$ cat src/rtl/song_sample_player.sv
// Song RAM sample player: fetches a 6-bit sample per tick and formats it as a signed 32-bit word.
// The word is queued in a small FIFO and drained to the audio controller whenever it accepts data.
module song_sample_player #(
    parameter int DIV        = 1042,
    parameter int LAST_ADDR  = 633867,
    parameter int SHIFT      = 24,
    parameter int FIFO_DEPTH = 4
) (
    input  logic        CLOCK_50,
    input  logic        reset,
    input  logic        enable,
    input  logic        restart,
    output logic [19:0] ram_addr,
    input  logic [5:0]  ram_q,
    input  logic        audio_out_allowed,
    output logic        write_audio_out,
    output logic [31:0] left_channel_audio_out,
    output logic [31:0] right_channel_audio_out,
    output logic        song_done,
    output logic        dropped
);

    localparam int CW = $clog2(DIV);
    localparam int PW = $clog2(FIFO_DEPTH);

    typedef enum logic [1:0] {
        S_IDLE = 2'd0,
        S_REQ  = 2'd1,
        S_CAP  = 2'd2
    } state_t;

    state_t          state_q, state_d;
    logic [CW-1:0]   cnt_q, cnt_d;
    logic [19:0]     addr_q, addr_d;
    logic            done_q, done_d;
    logic            dropped_q, dropped_d;
    logic [PW-1:0]   wr_ptr_q, wr_ptr_d;
    logic [PW-1:0]   rd_ptr_q, rd_ptr_d;
    logic [PW:0]     count_q, count_d;
    logic [31:0]     fifo_mem [FIFO_DEPTH];

    logic            tick_s;
    logic            empty_s;
    logic            full_s;
    logic            push_s;
    logic            pop_s;
    logic [31:0]     push_data_s;
    logic [31:0]     head_s;

    // Centre the unsigned sample around 32 and scale it into the top bits.
    function automatic logic [31:0] fmt_sample(input logic [5:0] q);
        return ({26'd0, q} - 32'd32) << SHIFT;
    endfunction

    assign tick_s   = (cnt_q == CW'(DIV - 1));
    assign empty_s  = (count_q == '0);
    assign full_s   = (count_q == (PW + 1)'(FIFO_DEPTH));
    assign head_s   = fifo_mem[rd_ptr_q];

    assign ram_addr                = addr_q;
    assign song_done               = done_q;
    assign dropped                 = dropped_q;
    assign write_audio_out         = !empty_s && audio_out_allowed;
    assign left_channel_audio_out  = empty_s ? 32'd0 : head_s;
    assign right_channel_audio_out = empty_s ? 32'd0 : head_s;

    // Next-state logic: tick counter, fetch FSM, address, FIFO pointers; restart overrides all but the tick counter.
    always_comb begin
        cnt_d       = tick_s ? '0 : cnt_q + CW'(1);
        state_d     = state_q;
        addr_d      = addr_q;
        done_d      = 1'b0;
        dropped_d   = dropped_q;
        push_s      = 1'b0;
        push_data_s = 32'd0;
        pop_s       = !empty_s && audio_out_allowed;

        case (state_q)
            S_IDLE: begin
                if (tick_s) begin
                    if (full_s) begin
                        dropped_d = 1'b1;
                    end else begin
                        state_d = S_REQ;
                    end
                end else begin
                    state_d = S_IDLE;
                end
            end
            S_REQ: begin
                state_d = S_CAP;
            end
            S_CAP: begin
                state_d = S_IDLE;
                push_s  = 1'b1;
                if (enable) begin
                    push_data_s = fmt_sample(ram_q);
                    if (addr_q == 20'(LAST_ADDR)) begin
                        addr_d = 20'd0;
                        done_d = 1'b1;
                    end else begin
                        addr_d = addr_q + 20'd1;
                    end
                end else begin
                    push_data_s = 32'd0;
                end
            end
            default: begin
                state_d = S_IDLE;
            end
        endcase

        wr_ptr_d = push_s ? wr_ptr_q + PW'(1) : wr_ptr_q;
        rd_ptr_d = pop_s  ? rd_ptr_q + PW'(1) : rd_ptr_q;
        case ({push_s, pop_s})
            2'b10:   count_d = count_q + (PW + 1)'(1);
            2'b01:   count_d = count_q - (PW + 1)'(1);
            default: count_d = count_q;
        endcase

        if (restart) begin
            state_d   = S_IDLE;
            addr_d    = 20'd0;
            done_d    = 1'b0;
            dropped_d = 1'b0;
            push_s    = 1'b0;
            pop_s     = 1'b0;
            wr_ptr_d  = '0;
            rd_ptr_d  = '0;
            count_d   = '0;
        end else begin
            dropped_d = dropped_d;
        end
    end

    // Control state registers with asynchronous reset.
    always_ff @(posedge CLOCK_50 or posedge reset) begin
        if (reset) begin
            cnt_q     <= '0;
            state_q   <= S_IDLE;
            addr_q    <= 20'd0;
            done_q    <= 1'b0;
            dropped_q <= 1'b0;
            wr_ptr_q  <= '0;
            rd_ptr_q  <= '0;
            count_q   <= '0;
        end else begin
            cnt_q     <= cnt_d;
            state_q   <= state_d;
            addr_q    <= addr_d;
            done_q    <= done_d;
            dropped_q <= dropped_d;
            wr_ptr_q  <= wr_ptr_d;
            rd_ptr_q  <= rd_ptr_d;
            count_q   <= count_d;
        end
    end

    // FIFO storage needs no reset: unread entries are masked by the empty flag.
    always_ff @(posedge CLOCK_50) begin
        if (push_s) begin
            fifo_mem[wr_ptr_q] <= push_data_s;
        end
    end

endmodule

$ cat config.mk
export PLATFORM = ihp-sg13g2
export DESIGN_NAME = song_sample_player
export DESIGN_NICKNAME = d
export VERILOG_FILES = /design/src/rtl/song_sample_player.sv
export SDC_FILE = /design/constraint.sdc
export NUM_CORES = 1
export LEC_CHECK = 0
export BUFFER_PORTS_ARGS = -buffer_cell sg13g2_buf_4
export CAP_MARGIN = 20
export CORE_MARGIN = 18
export CORE_UTILIZATION = 35
export CTS_CLUSTER_DIAMETER = 50
export CTS_CLUSTER_SIZE = 4
export DETAILED_ROUTE_END_ITERATION = 6
export GPL_TIMING_DRIVEN = 0
export PLACE_DENSITY = 0.6
export SYNTH_ARGS = -nofsm -noshare
export SYNTH_HDL_FRONTEND = slang
export SYNTH_SLANG_ARGS = --single-unit
$ cat constraint.sdc
create_clock -name CLOCK_50 -period 1.35 [get_ports CLOCK_50]
set_input_delay 0.2025 -clock CLOCK_50 [delete_from_list [all_inputs] [get_ports CLOCK_50]]
set_output_delay 0.2025 -clock CLOCK_50 [all_outputs]
set_load 0.005 [all_outputs]
==> After elaboration in Yosys (flattened, before gate mapping) <==
Memories as Yosys holds them, arrays and structs flattened.
Cells that the tools add are included.
{ "totals": {"reg_bits": 42, "ramBits": 128, "out_inout_bits": 87, "in_bits": 11, "elab_cells": 68, "mem_count": 1} }
{ "memory_table": {"columns": ["memory", "words", "word_bits", "rd", "rd_clocked_by_memory_dff", "write_ports", "line_no", "text"], "rows": [
  ["fifo_mem", 4, 32, 1, 0, 1, "40", "logic [31:0] fifo_mem [FIFO_DEPTH];"]
]} }
{ "op_classes": {"eq_ne": 8, "addsub": 7, "muxes": 30, "reduce_logical": 14} }
{ "ops": {"columns": ["op", "count"], "rows": [
  ["$mux 32", 3],
  ["$mux 20", 4],
  ["$add 20x1->20 const B", 1],
  ["$eq 20x20->1 const B", 1],
  ["$mux 2", 7],
  ["$reduce_bool 2->1", 7],
  ["$mux 1", 12],
  ["$add 11x1->11 const B", 1],
  ["$eq 11x11->1 const B", 1],
  ["$mux 11", 1],
  ["$sub 6x6->7 const B", 1],
  ["$pmux 3 s2", 1],
  ["$add 2x1->2 const B", 2],
  ["$eq 2x1->1 const B", 2],
  ["$eq 2x2->1 const B", 2],
  ["$ne 4x4->1 const B", 1],
  ["$pmux 2 s2", 1],
  ["$add 3x1->3 const B", 1],
  ["$eq 3x3->1 const B", 1],
  ["$logic_not 3->1", 1],
  ["$mux 3", 1],
  ["$reduce_and 3->1", 1],
  ["$reduce_bool 3->1", 1],
  ["$sub 3x1->3 const B", 1],
  ["other kinds (4)", 4]
]} }

==> Depth between registers and ports, before layout <==
Gate-level depths: netlist (run 1).
{ "depth": {"ltp_word": 6, "mapped_depth": 6, "ltp_nobuf": 5} }

==> Worst setup path before layout (run 1) <==
No wires, ideal clock.
{ "synth_timing": {"path_type": "register to register", "startpoint": "register addr_q[2] (netlist: ram_addr[2])", "endpoint": "register addr_q[16] (netlist: ram_addr[16])", "required_time_ns": 1.229, "setup_ns": 0.121, "path_stages_with_launch": 7, "synth_period_minus_slack_ns": 1.187, "setup_slack_ns": 0.163, "t_arrival_ns": 1.066, "path_buffers": 1, "cell_sequence": "dfrbpq_1 > nand4_1 > or3_2 > buf_4 > nor4_2 > nand3_1 > nand3_1"} }
{ "synth_between": {"elab_chain_len": 5, "elab_cells_between_ends": 6, "cone_classes": "add/sub: 1; eq/ne: 1; mux: 4"} }
{ "synth_lines": {"columns": ["element", "line_no", "text"], "rows": [
  ["start: declaration", "34", "logic [19:0] addr_q, addr_d;"],
  ["start signal: assignment", "150", "addr_q <= addr_d;"],
  ["$add 20x1->20 or $eq 20x20->1 (tied branches)", "102, 98", null],
  ["$mux 20 (*)", "98", "if (addr_q == 20'(LAST_ADDR)) begin"],
  ["$mux 20 (*)", "96", "if (enable) begin"],
  ["$mux 20 (*)", "78", "case (state_q)"],
  ["$mux 20 (*)", "121", "if (restart) begin"]
]} }
Mark *: on every way between the ends. The rest lies on a longest branch, timed or not. The select of a mux whose other input is x is not followed.
A chain may end at the register's enable or synchronous reset.

==> Worst setup path after layout (run 1) <==
{ "layout_timing": {"startpoint": "register rd_ptr_q[0]", "endpoint": "output left_channel_audio_out[27]"} }
{ "layout_between": {"elab_chain_len": 2} }
{ "layout_lines": {"columns": ["element", "line_no", "text"], "rows": [
  ["start: declaration", "38", "logic [PW-1:0] rd_ptr_q, rd_ptr_d;"],
  ["start signal: assignment", "154", "rd_ptr_q <= rd_ptr_d;"],
  ["$mem_v2 4x32", null, null],
  ["$mux 32", "64", "assign left_channel_audio_out = empty_s ? 32'd0 : head_s;"],
  ["end: declaration", "17", "output logic [31:0] left_channel_audio_out,"]
]} }
No other way between the ends.

==> results of run 1 <==
[synthesized netlist by cell type, types with 2 or more instances]
| library cell | instances | area [µm²] |
|---|---|---|
| sg13g2_nor2b_1 | 13 | 117.9 |
| sg13g2_nor3_2 | 2 | 32.66 |
| sg13g2_and4_1 | 2 | 29.03 |
| sg13g2_buf_1 | 69 | 500.8 |
| sg13g2_and2_1 | 14 | 127.0 |
| sg13g2_xor2_1 | 13 | 188.7 |
| sg13g2_a21oi_1 | 5 | 45.36 |
| sg13g2_nand3_1 | 17 | 154.2 |
| sg13g2_nand2_1 | 22 | 159.7 |
| sg13g2_nor2_1 | 27 | 196.0 |
| sg13g2_nand4_1 | 14 | 152.4 |
| sg13g2_or2_1 | 3 | 27.22 |
| sg13g2_nand2b_1 | 6 | 54.43 |
| sg13g2_dfrbpq_1 | 66 | 3233 |
| sg13g2_mux2_1 | 24 | 435.5 |
| sg13g2_a22oi_1 | 4 | 43.39 |
| sg13g2_inv_1 | 11 | 59.88 |
| sg13g2_xnor2_1 | 14 | 203.2 |
| sg13g2_nand3b_1 | 5 | 63.50 |
| sg13g2_nor4_1 | 10 | 108.9 |
| sg13g2_mux4_1 | 6 | 228.6 |
| sg13g2_o21ai_1 | 6 | 54.43 |
| sg13g2_nor3_1 | 9 | 81.65 |
| sg13g2_nor4_2 | 3 | 65.32 |
[stage by stage]
stage	worst slack, ns	setup TNS (ns)	utilization, %	area [µm²]	std cells
global placement	-0.1785	-7.218	42.81	7639	489
CTS	-0.007401	-0.007641	46.64	8323	535
finish	0.02616	0	47.51	8479	542
global route	-0.05053	-0.5940	47.51	8479	542
detailed placement	-0.04702	-0.2257	43.25	7718	500
floorplan	0.1626	0	-	6942	441
[kinds of logic after synthesis]
family | Yosys count | share of synthesized area, %
AO/OA/AOI/OAI | 16 | 2.423
multiplexers | 30 | 10.32
buffers and inverters | 81 | 8.940
flip-flops | 66 | 50.25
XOR/XNOR | 27 | 6.092
AND/OR/NAND/NOR | 149 | 21.74
other | 2 | 0.2256
[timing repair]
item,CTS,global route
setup buffers,8,10
gates resized for setup,13,19
setup endpoints to repair,25,29
pin swaps,2,6
hold endpoints to repair,0,0
[routing by layer]
layer   share of wire, %  wire length (µm)  global-route usage (%)  vias to the layer above
Metal1                 -                 -                       -                     1526
Metal2                57              7191                   15.44                     1249
Metal3                42              5333                   9.316                       26
Metal4               1.2               157                       0                        2
Metal5             0.095                12                       0                        -
[cell usage in the layout, fill, tap and decap left out, types with 17 or more instances in the layout]
cell,instances
sg13g2_mux2_1,24
sg13g2_inv_1,25
sg13g2_nand3_1,17
sg13g2_buf_8,26
sg13g2_buf_1,76
sg13g2_dfrbpq_1,61
sg13g2_tielo,48
sg13g2_tiehi,24
sg13g2_nand2_1,22
sg13g2_nor2_1,24
sg13g2_buf_4,45
[path summary, 6_finish.rpt]
check / start / slack (ns) / endpoint
setup / recovery: rd_ptr_q[0] / 0.03 / left_channel_audio_out[27]
hold / removal: ram_q[5] / 0.15 / fifo_mem[1][30]
setup reg to reg: ram_addr[4] / 0.09 / ram_addr[12]
hold reg to reg: cnt_q[3] / 0.30 / cnt_q[3]
max in group asynchronous: reset / 0.62 / song_done
min in group asynchronous: reset / 0.24 / ram_addr[18]
[registers in the layout (all words and copies together) (netlist names)]
signal / flops
rd_ptr_q: 2
dropped: 1
song_done: 1
wr_ptr_q: 2
fifo_mem: 24
cnt_q: 11
ram_addr: 20
count_q: 3
state_q: 2
[report_power, final]
group	total (W)	switching (W)	internal (W)
sequential	0.00264	0.00000223	0.00264
clock	0.00151	0.000586	0.000923
combinational	0.000115	0.0000693	0.0000452
[worst max-delay path: cells and delay by family, from the launching register on]
kind | cells | cell delay, ns
AND/OR/NAND/NOR | 1 | 0.12
multiplexers | 1 | 0.19
flip-flops | 1 | 0.22
buffers and inverters | 3 | 0.27
[cell type report]
| class | count | area (µm²) | share of cell area (%) |
|---|---|---|---|
| Inverter | 11 | 59.88 | 0.7062 |
| Timing Repair Buffer | 77 | 1041 | 12.28 |
| Multi-Input combinational cell | 222 | 2669 | 31.48 |
| Tie cell | 72 | 522.5 | 6.163 |
| Clock inverter | 14 | 76.20 | 0.8988 |
| Sequential cell | 66 | 3242 | 38.24 |
| Clock buffer | 17 | 391.9 | 4.622 |
| Buffer | 63 | 475.4 | 5.607 |
==> Implementation_results.wiki, run 1 <==
{| class="wikitable"
! Metric !! Value
|-
| Warnings, synthesis || 1
|-
| Largest incremental delay on the critical path || 0.22 ns
|-
| Number of unique standard cell types used by synthesis || 30
|-
| Antenna violations before repair || 0
|-
| Cell with the largest stage delay on the worst path || sg13g2_dfrbpq_2
|-
| CP max FO || 5
|-
| Top-Level Pins || 98
|-
| Max IR drop VDD || 14.67 mV
|-
| Number of maximum-capacitance violations || 0
|-
| Total Power Consumption || 0.004262 W
|-
| Remaining design rule violation count || 0
|-
| Count of mapped cells out of synthesis || 371
|-
| Sequential share of the synthesized area || 50.25%
|-
| Logic depth of the worst register-to-register path || 7
|-
| Transition time of the tightest slew-check pin || 0.4625 ns
|-
| Commonest register cell after synthesis || sg13g2_dfrbpq_1
|-
| Final-report hold violation count || 0
|-
| Buffers added on ports || 48
|-
| Worst min-delay path category || primary input to flop
|-
| Clock-pin slew reported for the worst setup and hold paths after clock tree synthesis || 0.03 ns
|-
| Number of nets with antenna violations after detailed routing || 0
|-
| Global Route Usage Sum || 6.021%
|-
| GRT Residual Overflow || 0
|-
| Number of max-fanout violations in the final report || 1
|-
| Number of diodes added for antenna fixing || 0
|-
| Clock Sinks || 66
|-
| First-pass GRT wire length || 19.63 mm
|-
| Maximum number of pins on one net before global-route repair || 17
|-
| Maximum clock rate || 755.4 MHz
|-
| Status || finished with violations
|-
| Hold buffers post-CTS || 0
|-
| Worst Path Class, Setup || flop to output port
|-
| Unrepaired setup endpoints after global routing || yes
|-
| Mean cell area of the mapped netlist || 17.34 µm²
|-
| Die footprint || 0.02944 mm²
|-
| Dpl hpwl || 9.482 mm
|-
| LEAKAGE || 624.5 nW
|-
| Worst hold stages || 3
|-
| First-iteration detailed-routing DRC count || 146
|-
| Final wirelength || 12.70 mm
|-
| Element type at the critical path start || flop
|-
| Arrival time worst endpoint || 1.12 ns
|-
| CTS HTree Levels || 4
|-
| DRT Pass-1 Iters || 4
|-
| Number of synthesized register bits || 66
|-
| Power per cell area || 502.7 mW/mm²
|-
| Ratio of final minimum period to clock period || 98.06%
|-
| Min Hold Slack || 0.1487 ns
|-
| Root buffer cell || sg13g2_buf_4
|-
| Area growth from synthesis to final layout || 31.78%
|-
| Tap Cells || 0
|-
| Crit path required time || 1.15 ns
|-
| Die Wd || 171.6 µm
|-
| Clock latency at the later pin of the worst-skew pair || 0.34 ns
|-
| Number of global-route vias before repair || 2909
|-
| Violated checks || max-fanout violations
|-
| Normalized max-slew margin || 81.55%
|-
| Site Rows || 35
|-
| Die height || 171.6 µm
|-
| Clock period minus worst slack || 1.324 ns
|-
| Total number of vias || 2803
|-
| Total core area || 0.01784 mm²
|-
| Crit-path cells || buf_8 > buf_8 > mux4_1 > nor2b_2 > buf_4
|-
| Vias per inst || 5.172
|-
| Final setup violation count || 0
|-
| TritonCTS buffer count || 17
|-
| Routability congestion estimate from global placement || 0.4949
|-
| Element type at the critical path end || output port
|-
| Avg WL per Cell || 23.42 µm
|-
| TritonCTS clock tree || built
|-
| CTS Buffer Depth || 2
|-
| Share of post-route cells with drive strength above 1 || 19.37%
|-
| Initial core utilization || 36.05%
|-
| Number of pins with negative max-slew slack in the final report || 0
|-
| Post-Syn Area || 0.006434 mm²
|-
| Final worst clock skew || 0.005122 ns
|-
| Number of nets at the end of the flow || 541
|-
| Cell mode on critical path || sg13g2_buf_8
|-
| Fill count || 1086
|}
(Power assumes the default switching activity.)
==> inputs of run 2 (changes only) <==
--- a/config.mk
+++ b/config.mk
@@ -13,7 +13,9 @@
 export CTS_CLUSTER_SIZE = 4
 export DETAILED_ROUTE_END_ITERATION = 6
 export GPL_TIMING_DRIVEN = 0
+export MAX_ROUTING_LAYER = Metal4
 export PLACE_DENSITY = 0.6
+export REMOVE_ABC_BUFFERS = 1
 export SYNTH_ARGS = -nofsm -noshare
 export SYNTH_HDL_FRONTEND = slang
 export SYNTH_SLANG_ARGS = --single-unit
==> constraint.sdc (replaced) <==
create_clock -name CLOCK_50 -period 1.7 [get_ports CLOCK_50]
set_input_delay 0.255 -clock CLOCK_50 [delete_from_list [all_inputs] [get_ports CLOCK_50]]
set_output_delay 0.255 -clock CLOCK_50 [all_outputs]
set_load 0.005 [all_outputs]
==> Implementation_results.wiki, run 2 (same netlist as run 1, synthesis figures left out) <==
{| class="wikitable"
! Metric !! Value
|-
| Largest register FFs || 24 (unchanged)
|-
| Area post-placement || 0.007225 mm² (-6.4%)
|-
| Crit-path cells || mux4_1 > nor2b_1 > buf_4
|-
| Die height || 171.6 µm (unchanged)
|-
| CTS Buffer Depth || 2 (unchanged)
|-
| CP max FO || 8 (+3)
|-
| Clock Sinks || 66 (unchanged)
|-
| Share of post-route cells with drive strength above 1 || 15.98% (-3.4 points)
|-
| Total number of vias || 2613 (-6.8%)
|-
| Non-filler cells in the finished layout || 463 (-15%)
|-
| Final worst clock skew || 0.004513 ns (-0.0006090 ns)
|-
| Worst Path Class, Setup || flop to output port
|-
| Crit path required time || 1.44 ns (+0.29 ns)
|-
| Ratio of final minimum period to clock period || 89.88%
|-
| Power per cell area || 436.3 mW/mm² (-13%)
|-
| Max IR drop VDD || 4.137 mV (-72%)
|-
| Die footprint || 0.02944 mm² (unchanged)
|-
| Final design area excluding fillers || 0.007702 mm² (-9.2%)
|-
| Total core area || 0.01784 mm² (unchanged)
|-
| GRT Residual Overflow || 0 (unchanged)
|-
| Number of pins with negative max-slew slack in the final report || 0 (unchanged)
|-
| Largest incremental delay on the critical path || 0.31 ns (+0.09 ns)
|-
| Clock period minus worst slack || 1.528 ns
|-
| Number of nets at the end of the flow || 462 (-15%)
|-
| Buffers added on ports || 49 (+2.1%)
|-
| Number of diodes added for antenna fixing || 0 (unchanged)
|-
| Tap Cells || 0 (unchanged)
|-
| Final-report hold violation count || 0 (unchanged)
|-
| Worst min-delay path category || primary input to flop
|-
| Status || finished with violations
|-
| Register ranked first by flip-flop count || fifo_mem
|-
| DRT Pass-1 Iters || 4 (unchanged)
|-
| Antenna violations before repair || 0 (unchanged)
|-
| Normalized max-slew margin || 82.04% (+0.48 points)
|-
| Hold buffers post-CTS || 0 (unchanged)
|-
| Remaining design rule violation count || 0 (unchanged)
|-
| Commonest non-fill, non-tap cell in the layout || sg13g2_dfrbpq_1
|-
| Violated checks || max-fanout violations
|-
| LEAKAGE || 670.2 nW (+7.3%)
|-
| Final wirelength || 12.01 mm (-5.4%)
|-
| Layer with the highest usage after global routing || Metal2
|-
| Clock latency at the later pin of the worst-skew pair || 0.33 ns (about the same)
|-
| Number of nets with antenna violations after detailed routing || 0 (unchanged)
|-
| Cell with the largest stage delay on the worst path || sg13g2_dfrbpq_2
|-
| Number of max-fanout violations in the final report || 1 (unchanged)
|-
| Area growth from synthesis to final layout || 19.71%
|-
| Post-Place Cells || 432 (-14%)
|-
| Commonest non-fill, non-tap cells in the layout || 65 x sg13g2_dfrbpq_1, 50 x sg13g2_buf_4, 48 x sg13g2_tielo
|-
| Vias per inst || 5.644 (+9.1%)
|-
| Top-Level Pins || 98 (unchanged)
|-
| Metal3 track demand over resource || 9.424% (+0.11 points)
|-
| Global Route Usage Sum || 8.125% (+2.1 points)
|-
| Unrepaired setup endpoints after global routing || no
|-
| Metal4 demand-to-capacity share in global routing || 0% (unchanged)
|-
| Maximum clock rate || 654.5 MHz
|-
| Maximum number of pins on one net before global-route repair || 17 (unchanged)
|-
| Setup TNS Final || 0 ns (unchanged)
|-
| Dpl hpwl || 9.126 mm (-3.7%)
|-
| Minimum setup slack after placement || 0.09651 ns (+0.1435 ns)
|-
| Routability congestion estimate from global placement || 0.6207 (+25%)
|-
| Element type at the critical path start || flop
|-
| Number of post-CTS setup repair buffers || 0 (-8)
|-
| Element type at the critical path end || output port
|-
| Site Rows || 35 (unchanged)
|-
| Initial core utilization || 36.05% (unchanged)
|-
| Number of maximum-capacitance violations || 0 (unchanged)
|-
| TritonCTS clock tree || built
|-
| First-pass GRT wire length || 19.30 mm (-1.7%)
|-
| CTS HTree Levels || 4 (unchanged)
|-
| Min Hold Slack || 0.2028 ns (+0.05405 ns)
|-
| Die Wd || 171.6 µm (unchanged)
|-
| Final setup violation count || 0 (unchanged)
|-
| Transition time of the tightest slew-check pin || 0.4504 ns (-0.01212 ns)
|-
| Avg WL per Cell || 25.94 µm (+11%)
|-
| Global-route Metal2 utilization || 14.57% (-0.87 points)
|-
| First-iteration detailed-routing DRC count || 138 (-5.5%)
|-
| Number of global-route vias before repair || 2890 (-0.65%)
|-
| Clock-pin slew reported for the worst setup and hold paths after clock tree synthesis || 0.03 ns (about the same)
|-
| Final worst-path setup slack || 0.1720 ns (+0.1459 ns)
|-
| TritonCTS buffer count || 17 (unchanged)
|-
| Arrival time worst endpoint || 1.27 ns (+0.15 ns)
|-
| Root buffer cell || sg13g2_buf_4
|}
run 2: cell count changes in the layout (fill, tap and decap cells not counted), sizes merged:
cell	delta
buf	-79
run 2: where the power goes:
part / total (W) / switching (W) / internal (W)
clock: 0.00120 / 0.000464 / 0.000733
sequential: 0.00209 / 0.00000164 / 0.00209
combinational: 0.0000690 / 0.0000497 / 0.0000193
total: 0.00336 / 0.000516 / 0.00284
run 2: final cells by class:
cell class / instances / area [µm²]
fillers: 1092 / 10140
flip-flops and latches: 66 / 3235
multi-input cells: 222 / 2618
repair buffers: 61 / 798.3
tie cells: 72 / 522.5
clock buffers: 17 / 391.9
clock inverters: 14 / 76.20
inverters: 11 / 59.88
run 2: repair_timing:
| action | in CTS | in global routing |
|---|---|---|
| resized for setup | 1 | 1 |
| hold endpoints to repair | 0 | 0 |
| endpoints found under the setup margin | 6 | 7 |
run 2: through the flow:
stage | total power (W) | utilization [%]
after floorplan | 0.002146 | -
after global placement | 0.002174 | 40.00
after detailed placement | 0.002179 | 40.49
after CTS | 0.003383 | 43.12
after global routing | 0.003477 | 43.16
final | 0.003361 | 43.16
run 2: worst max-delay path: cells and delay by family (launching register included):
family	cells	cell delay [ns]
simple gates	1	0.25
mux	1	0.22
flops	1	0.31
buf+inv	1	0.17
run 2: path summary, 6_finish.rpt:
kind	startpoint	to	slack (ns)	depth (start not counted)
worst max register to register	ram_addr[2]	ram_addr[17]	0.26	5
worst min-delay path	restart	ram_addr[2]	0.20	3
worst min register to register	cnt_q[7]	cnt_q[7]	0.29	1
max in group asynchronous	reset	ram_addr[15]	0.87	5
worst max-delay path	rd_ptr_q[0]	left_channel_audio_out[31]	0.17	3
min in group asynchronous	reset	dropped	0.43	4
run 2: layer usage:
metal   part of all wire (%)  up-vias  wire length, µm
Metal2                    54     1176             6511
Metal5                     0        -                0
Metal4                   1.8        0              218
Metal1                     -     1374                -
Metal3                    44       63             5277
==> inputs of run 3 (changes only) <==
--- a/config.mk
+++ b/config.mk
@@ -8,13 +8,13 @@
 export BUFFER_PORTS_ARGS = -buffer_cell sg13g2_buf_4
 export CAP_MARGIN = 20
 export CORE_MARGIN = 18
-export CORE_UTILIZATION = 35
+export CORE_UTILIZATION = 55
 export CTS_CLUSTER_DIAMETER = 50
 export CTS_CLUSTER_SIZE = 4
 export DETAILED_ROUTE_END_ITERATION = 6
 export GPL_TIMING_DRIVEN = 0
 export MAX_ROUTING_LAYER = Metal4
-export PLACE_DENSITY = 0.6
+export PLACE_DENSITY = 0.86
 export REMOVE_ABC_BUFFERS = 1
 export SYNTH_ARGS = -nofsm -noshare
 export SYNTH_HDL_FRONTEND = slang
==> Implementation_results.wiki, run 3 (same netlist as run 1, synthesis figures left out) <==
{| class="wikitable"
! Metric !! Value
|-
| Number of diodes added for antenna fixing || 0 (unchanged)
|-
| Final worst clock skew || 0.007111 ns (+0.002599 ns)
|-
| Min Hold Slack || 0.2038 ns (+0.001039 ns)
|-
| Final-report hold violation count || 0 (unchanged)
|-
| Die footprint || 0.02078 mm² (-29%)
|-
| Clock period minus worst slack || 1.513 ns (-0.01494 ns)
|-
| Combinational share of power || 2.1% (about the same)
|-
| Top-Level Pins || 98 (unchanged)
|-
| Net Sw Frac || 15.07% (-0.27 points)
|-
| TritonCTS buffer count || 17 (unchanged)
|-
| Number of post-CTS setup repair buffers || 0 (unchanged)
|-
| Element type at the critical path end || output port
|-
| CTS HTree Levels || 4 (unchanged)
|-
| Area growth from synthesis to final layout || 19.71% (unchanged)
|-
| Fill count || 533 (-51%)
|-
| TritonCTS clock tree || built
|-
| Reg2reg setup slack || 0.26 ns (about the same)
|-
| Avg WL per Cell || 25.44 µm (-1.9%)
|-
| LEAKAGE || 277.0 nW (-59%)
|-
| Share of post-route cells with drive strength above 1 || 15.98% (unchanged)
|-
| Power per cell area || 434.9 mW/mm² (-0.32%)
|-
| Maximum number of pins on one net before global-route repair || 17 (unchanged)
|-
| Number of global-route vias before repair || 2719 (-5.9%)
|-
| Number of pins with negative max-slew slack in the final report || 0 (unchanged)
|-
| Root buffer cell || sg13g2_buf_4
|-
| Global Route Usage Sum || 11.06% (+2.9 points)
|-
| Remaining design rule violation count || 0 (unchanged)
|-
| Setup TNS Final || 0 ns (unchanged)
|-
| Vias per inst || 5.538 (-1.9%)
|-
| First-iteration detailed-routing DRC count || 202 (+46%)
|-
| Commonest non-fill, non-tap cells in the layout || 65 x sg13g2_dfrbpq_1, 50 x sg13g2_buf_4, 48 x sg13g2_tielo
|-
| Normalized max-slew margin || 82.88% (+0.84 points)
|-
| Clock Sinks || 66 (unchanged)
|-
| Critical R2R Capture || ram_addr[17]
|-
| Number of nets with antenna violations after detailed routing || 0 (unchanged)
|-
| Final wirelength || 11.78 mm (-1.9%)
|-
| Die Wd || 144.2 µm (-16%)
|-
| Largest register FFs || 24 (unchanged)
|-
| Final setup violation count || 0 (unchanged)
|-
| Number of maximum-capacitance violations || 0 (unchanged)
|-
| Routability congestion estimate from global placement || 0.6538 (+5.3%)
|-
| Number of nets at the end of the flow || 462 (unchanged)
|-
| First-pass GRT wire length || 18.86 mm (-2.3%)
|-
| Clock latency at the later pin of the worst-skew pair || 0.33 ns (about the same)
|-
| Buffers added on ports || 49 (unchanged)
|-
| Crit path required time || 1.44 ns (about the same)
|-
| Status || finished with violations
|-
| Dpl hpwl || 9.298 mm (+1.9%)
|-
| Total number of vias || 2564 (-1.9%)
|-
| Total core area || 0.01138 mm² (-36%)
|-
| Worst setup path startpoint || rd_ptr_q[0]
|-
| Antenna violations before repair || 0 (unchanged)
|-
| CP max FO || 8 (unchanged)
|-
| Startpoint of the most critical register-to-register path || ram_addr[2]
|-
| Endpoint of the most critical setup path || right_channel_audio_out[30]
|-
| Ratio of final minimum period to clock period || 89.00% (-0.88 points)
|-
| GRT Residual Overflow || 0 (unchanged)
|-
| Max IR drop VDD || 4.291 mV (+3.7%)
|-
| Transition time of the tightest slew-check pin || 0.4293 ns (-0.02107 ns)
|-
| Portion of total power attributed to sequential cells || 62.5% (+0.2 points)
|-
| Tap Cells || 0 (unchanged)
|-
| Site Rows || 28 (-20%)
|-
| Maximum clock rate || 660.9 MHz (+0.99%)
|-
| Resized cells post-CTS || 1 (unchanged)
|-
| Worst Path Class, Setup || flop to output port
|-
| Arrival time worst endpoint || 1.26 ns (about the same)
|-
| DRT Pass-1 Iters || 4 (unchanged)
|-
| Initial core utilization || 56.54% (+20 points)
|-
| Violated checks || max-fanout violations
|-
| Commonest non-fill, non-tap cell in the layout || sg13g2_dfrbpq_1
|-
| Unrepaired setup endpoints after global routing || no
|-
| Clock-pin slew reported for the worst setup and hold paths after clock tree synthesis || 0.03 ns (about the same)
|-
| Worst min-delay path category || primary input to asynchronous set/reset pin
|-
| Logic depth of the worst register-to-register path || 5 (unchanged)
|-
| Hold buffers post-CTS || 0 (unchanged)
|-
| Element type at the critical path start || flop
|-
| Net switching power figure || 0.0005049 W (-2.1%)
|-
| Register ranked first by flip-flop count || fifo_mem
|-
| Portion of total power attributed to the clock network || 35.4% (-0.2 points)
|-
| Die height || 144.2 µm (-16%)
|-
| Internal Dissipation || 0.002845 W (about the same)
|-
| CTS Buffer Depth || 2 (unchanged)
|-
| Number of max-fanout violations in the final report || 1 (unchanged)
|}
-- run 3: cell counts in the layout (fill, tap and decap cells not counted) --
No cell type changed its count.
-- run 3: cell type report --
type,instances,area (µm²),area share (%)
Multi-Input combinational cell,222,2618,33.99
Clock inverter,14,76.20,0.9894
Timing Repair Buffer,61,798.3,10.37
Tie cell,72,522.5,6.784
Clock buffer,17,391.9,5.088
Sequential cell,66,3235,42.00
Inverter,11,59.88,0.7774
-- run 3: worst min path at each step --
stage,cells past startpoint,end,start
2_1_floorplan,1,cnt_q[7],cnt_q[7]
3_3_place_gp,1,cnt_q[7],cnt_q[7]
3_5_place_dp,1,cnt_q[3],cnt_q[3]
4_1_cts,2,song_done,reset
5_1_grt,2,song_done,reset
6_report,2,song_done,reset
-- run 3: through the flow --
step | utilization, % | cells | total power [W] | setup slack [ns] | area, µm²
floorplan | - | 371 | 0.002146 | 0.5050 | 6427
global placement | 62.72 | 420 | 0.002172 | 0.1962 | 7138
detailed placement | 63.49 | 432 | 0.002179 | -0.1020 | 7225
CTS | 67.62 | 463 | 0.003365 | 0.03555 | 7695
global route | 67.68 | 463 | 0.003456 | 0.05876 | 7702
finish | 67.68 | 463 | 0.003350 | 0.1870 | 7702
-- run 3: worst max-delay path, stage by stage, from the launching register on --
cell	delay (ns)
sg13g2_dfrbpq_2	0.30
sg13g2_mux4_1	0.21
sg13g2_nor2b_1	0.25
sg13g2_buf_4	0.17
-- run 3: power by group through the flow --
stage	clock, W	sequential [W]	combinational (W)
final	0.00119	0.00209	0.0000698
after global routing	0.00128	0.00209	0.0000796
after CTS	0.00121	0.00209	0.0000637
after detailed placement	0	0.00212	0.0000635
after global placement	0	0.00212	0.0000553
after floorplan	0	0.00212	0.0000302
-- run 3: routing by layer --
layer   vias to the layer above  routed length, µm  GRT usage (%)
Metal1                     1362                  -              -
Metal2                     1142               6787          22.00
Metal3                       60               4705          11.14
Metal4                        0                287              0
Metal5                        -                  0              -
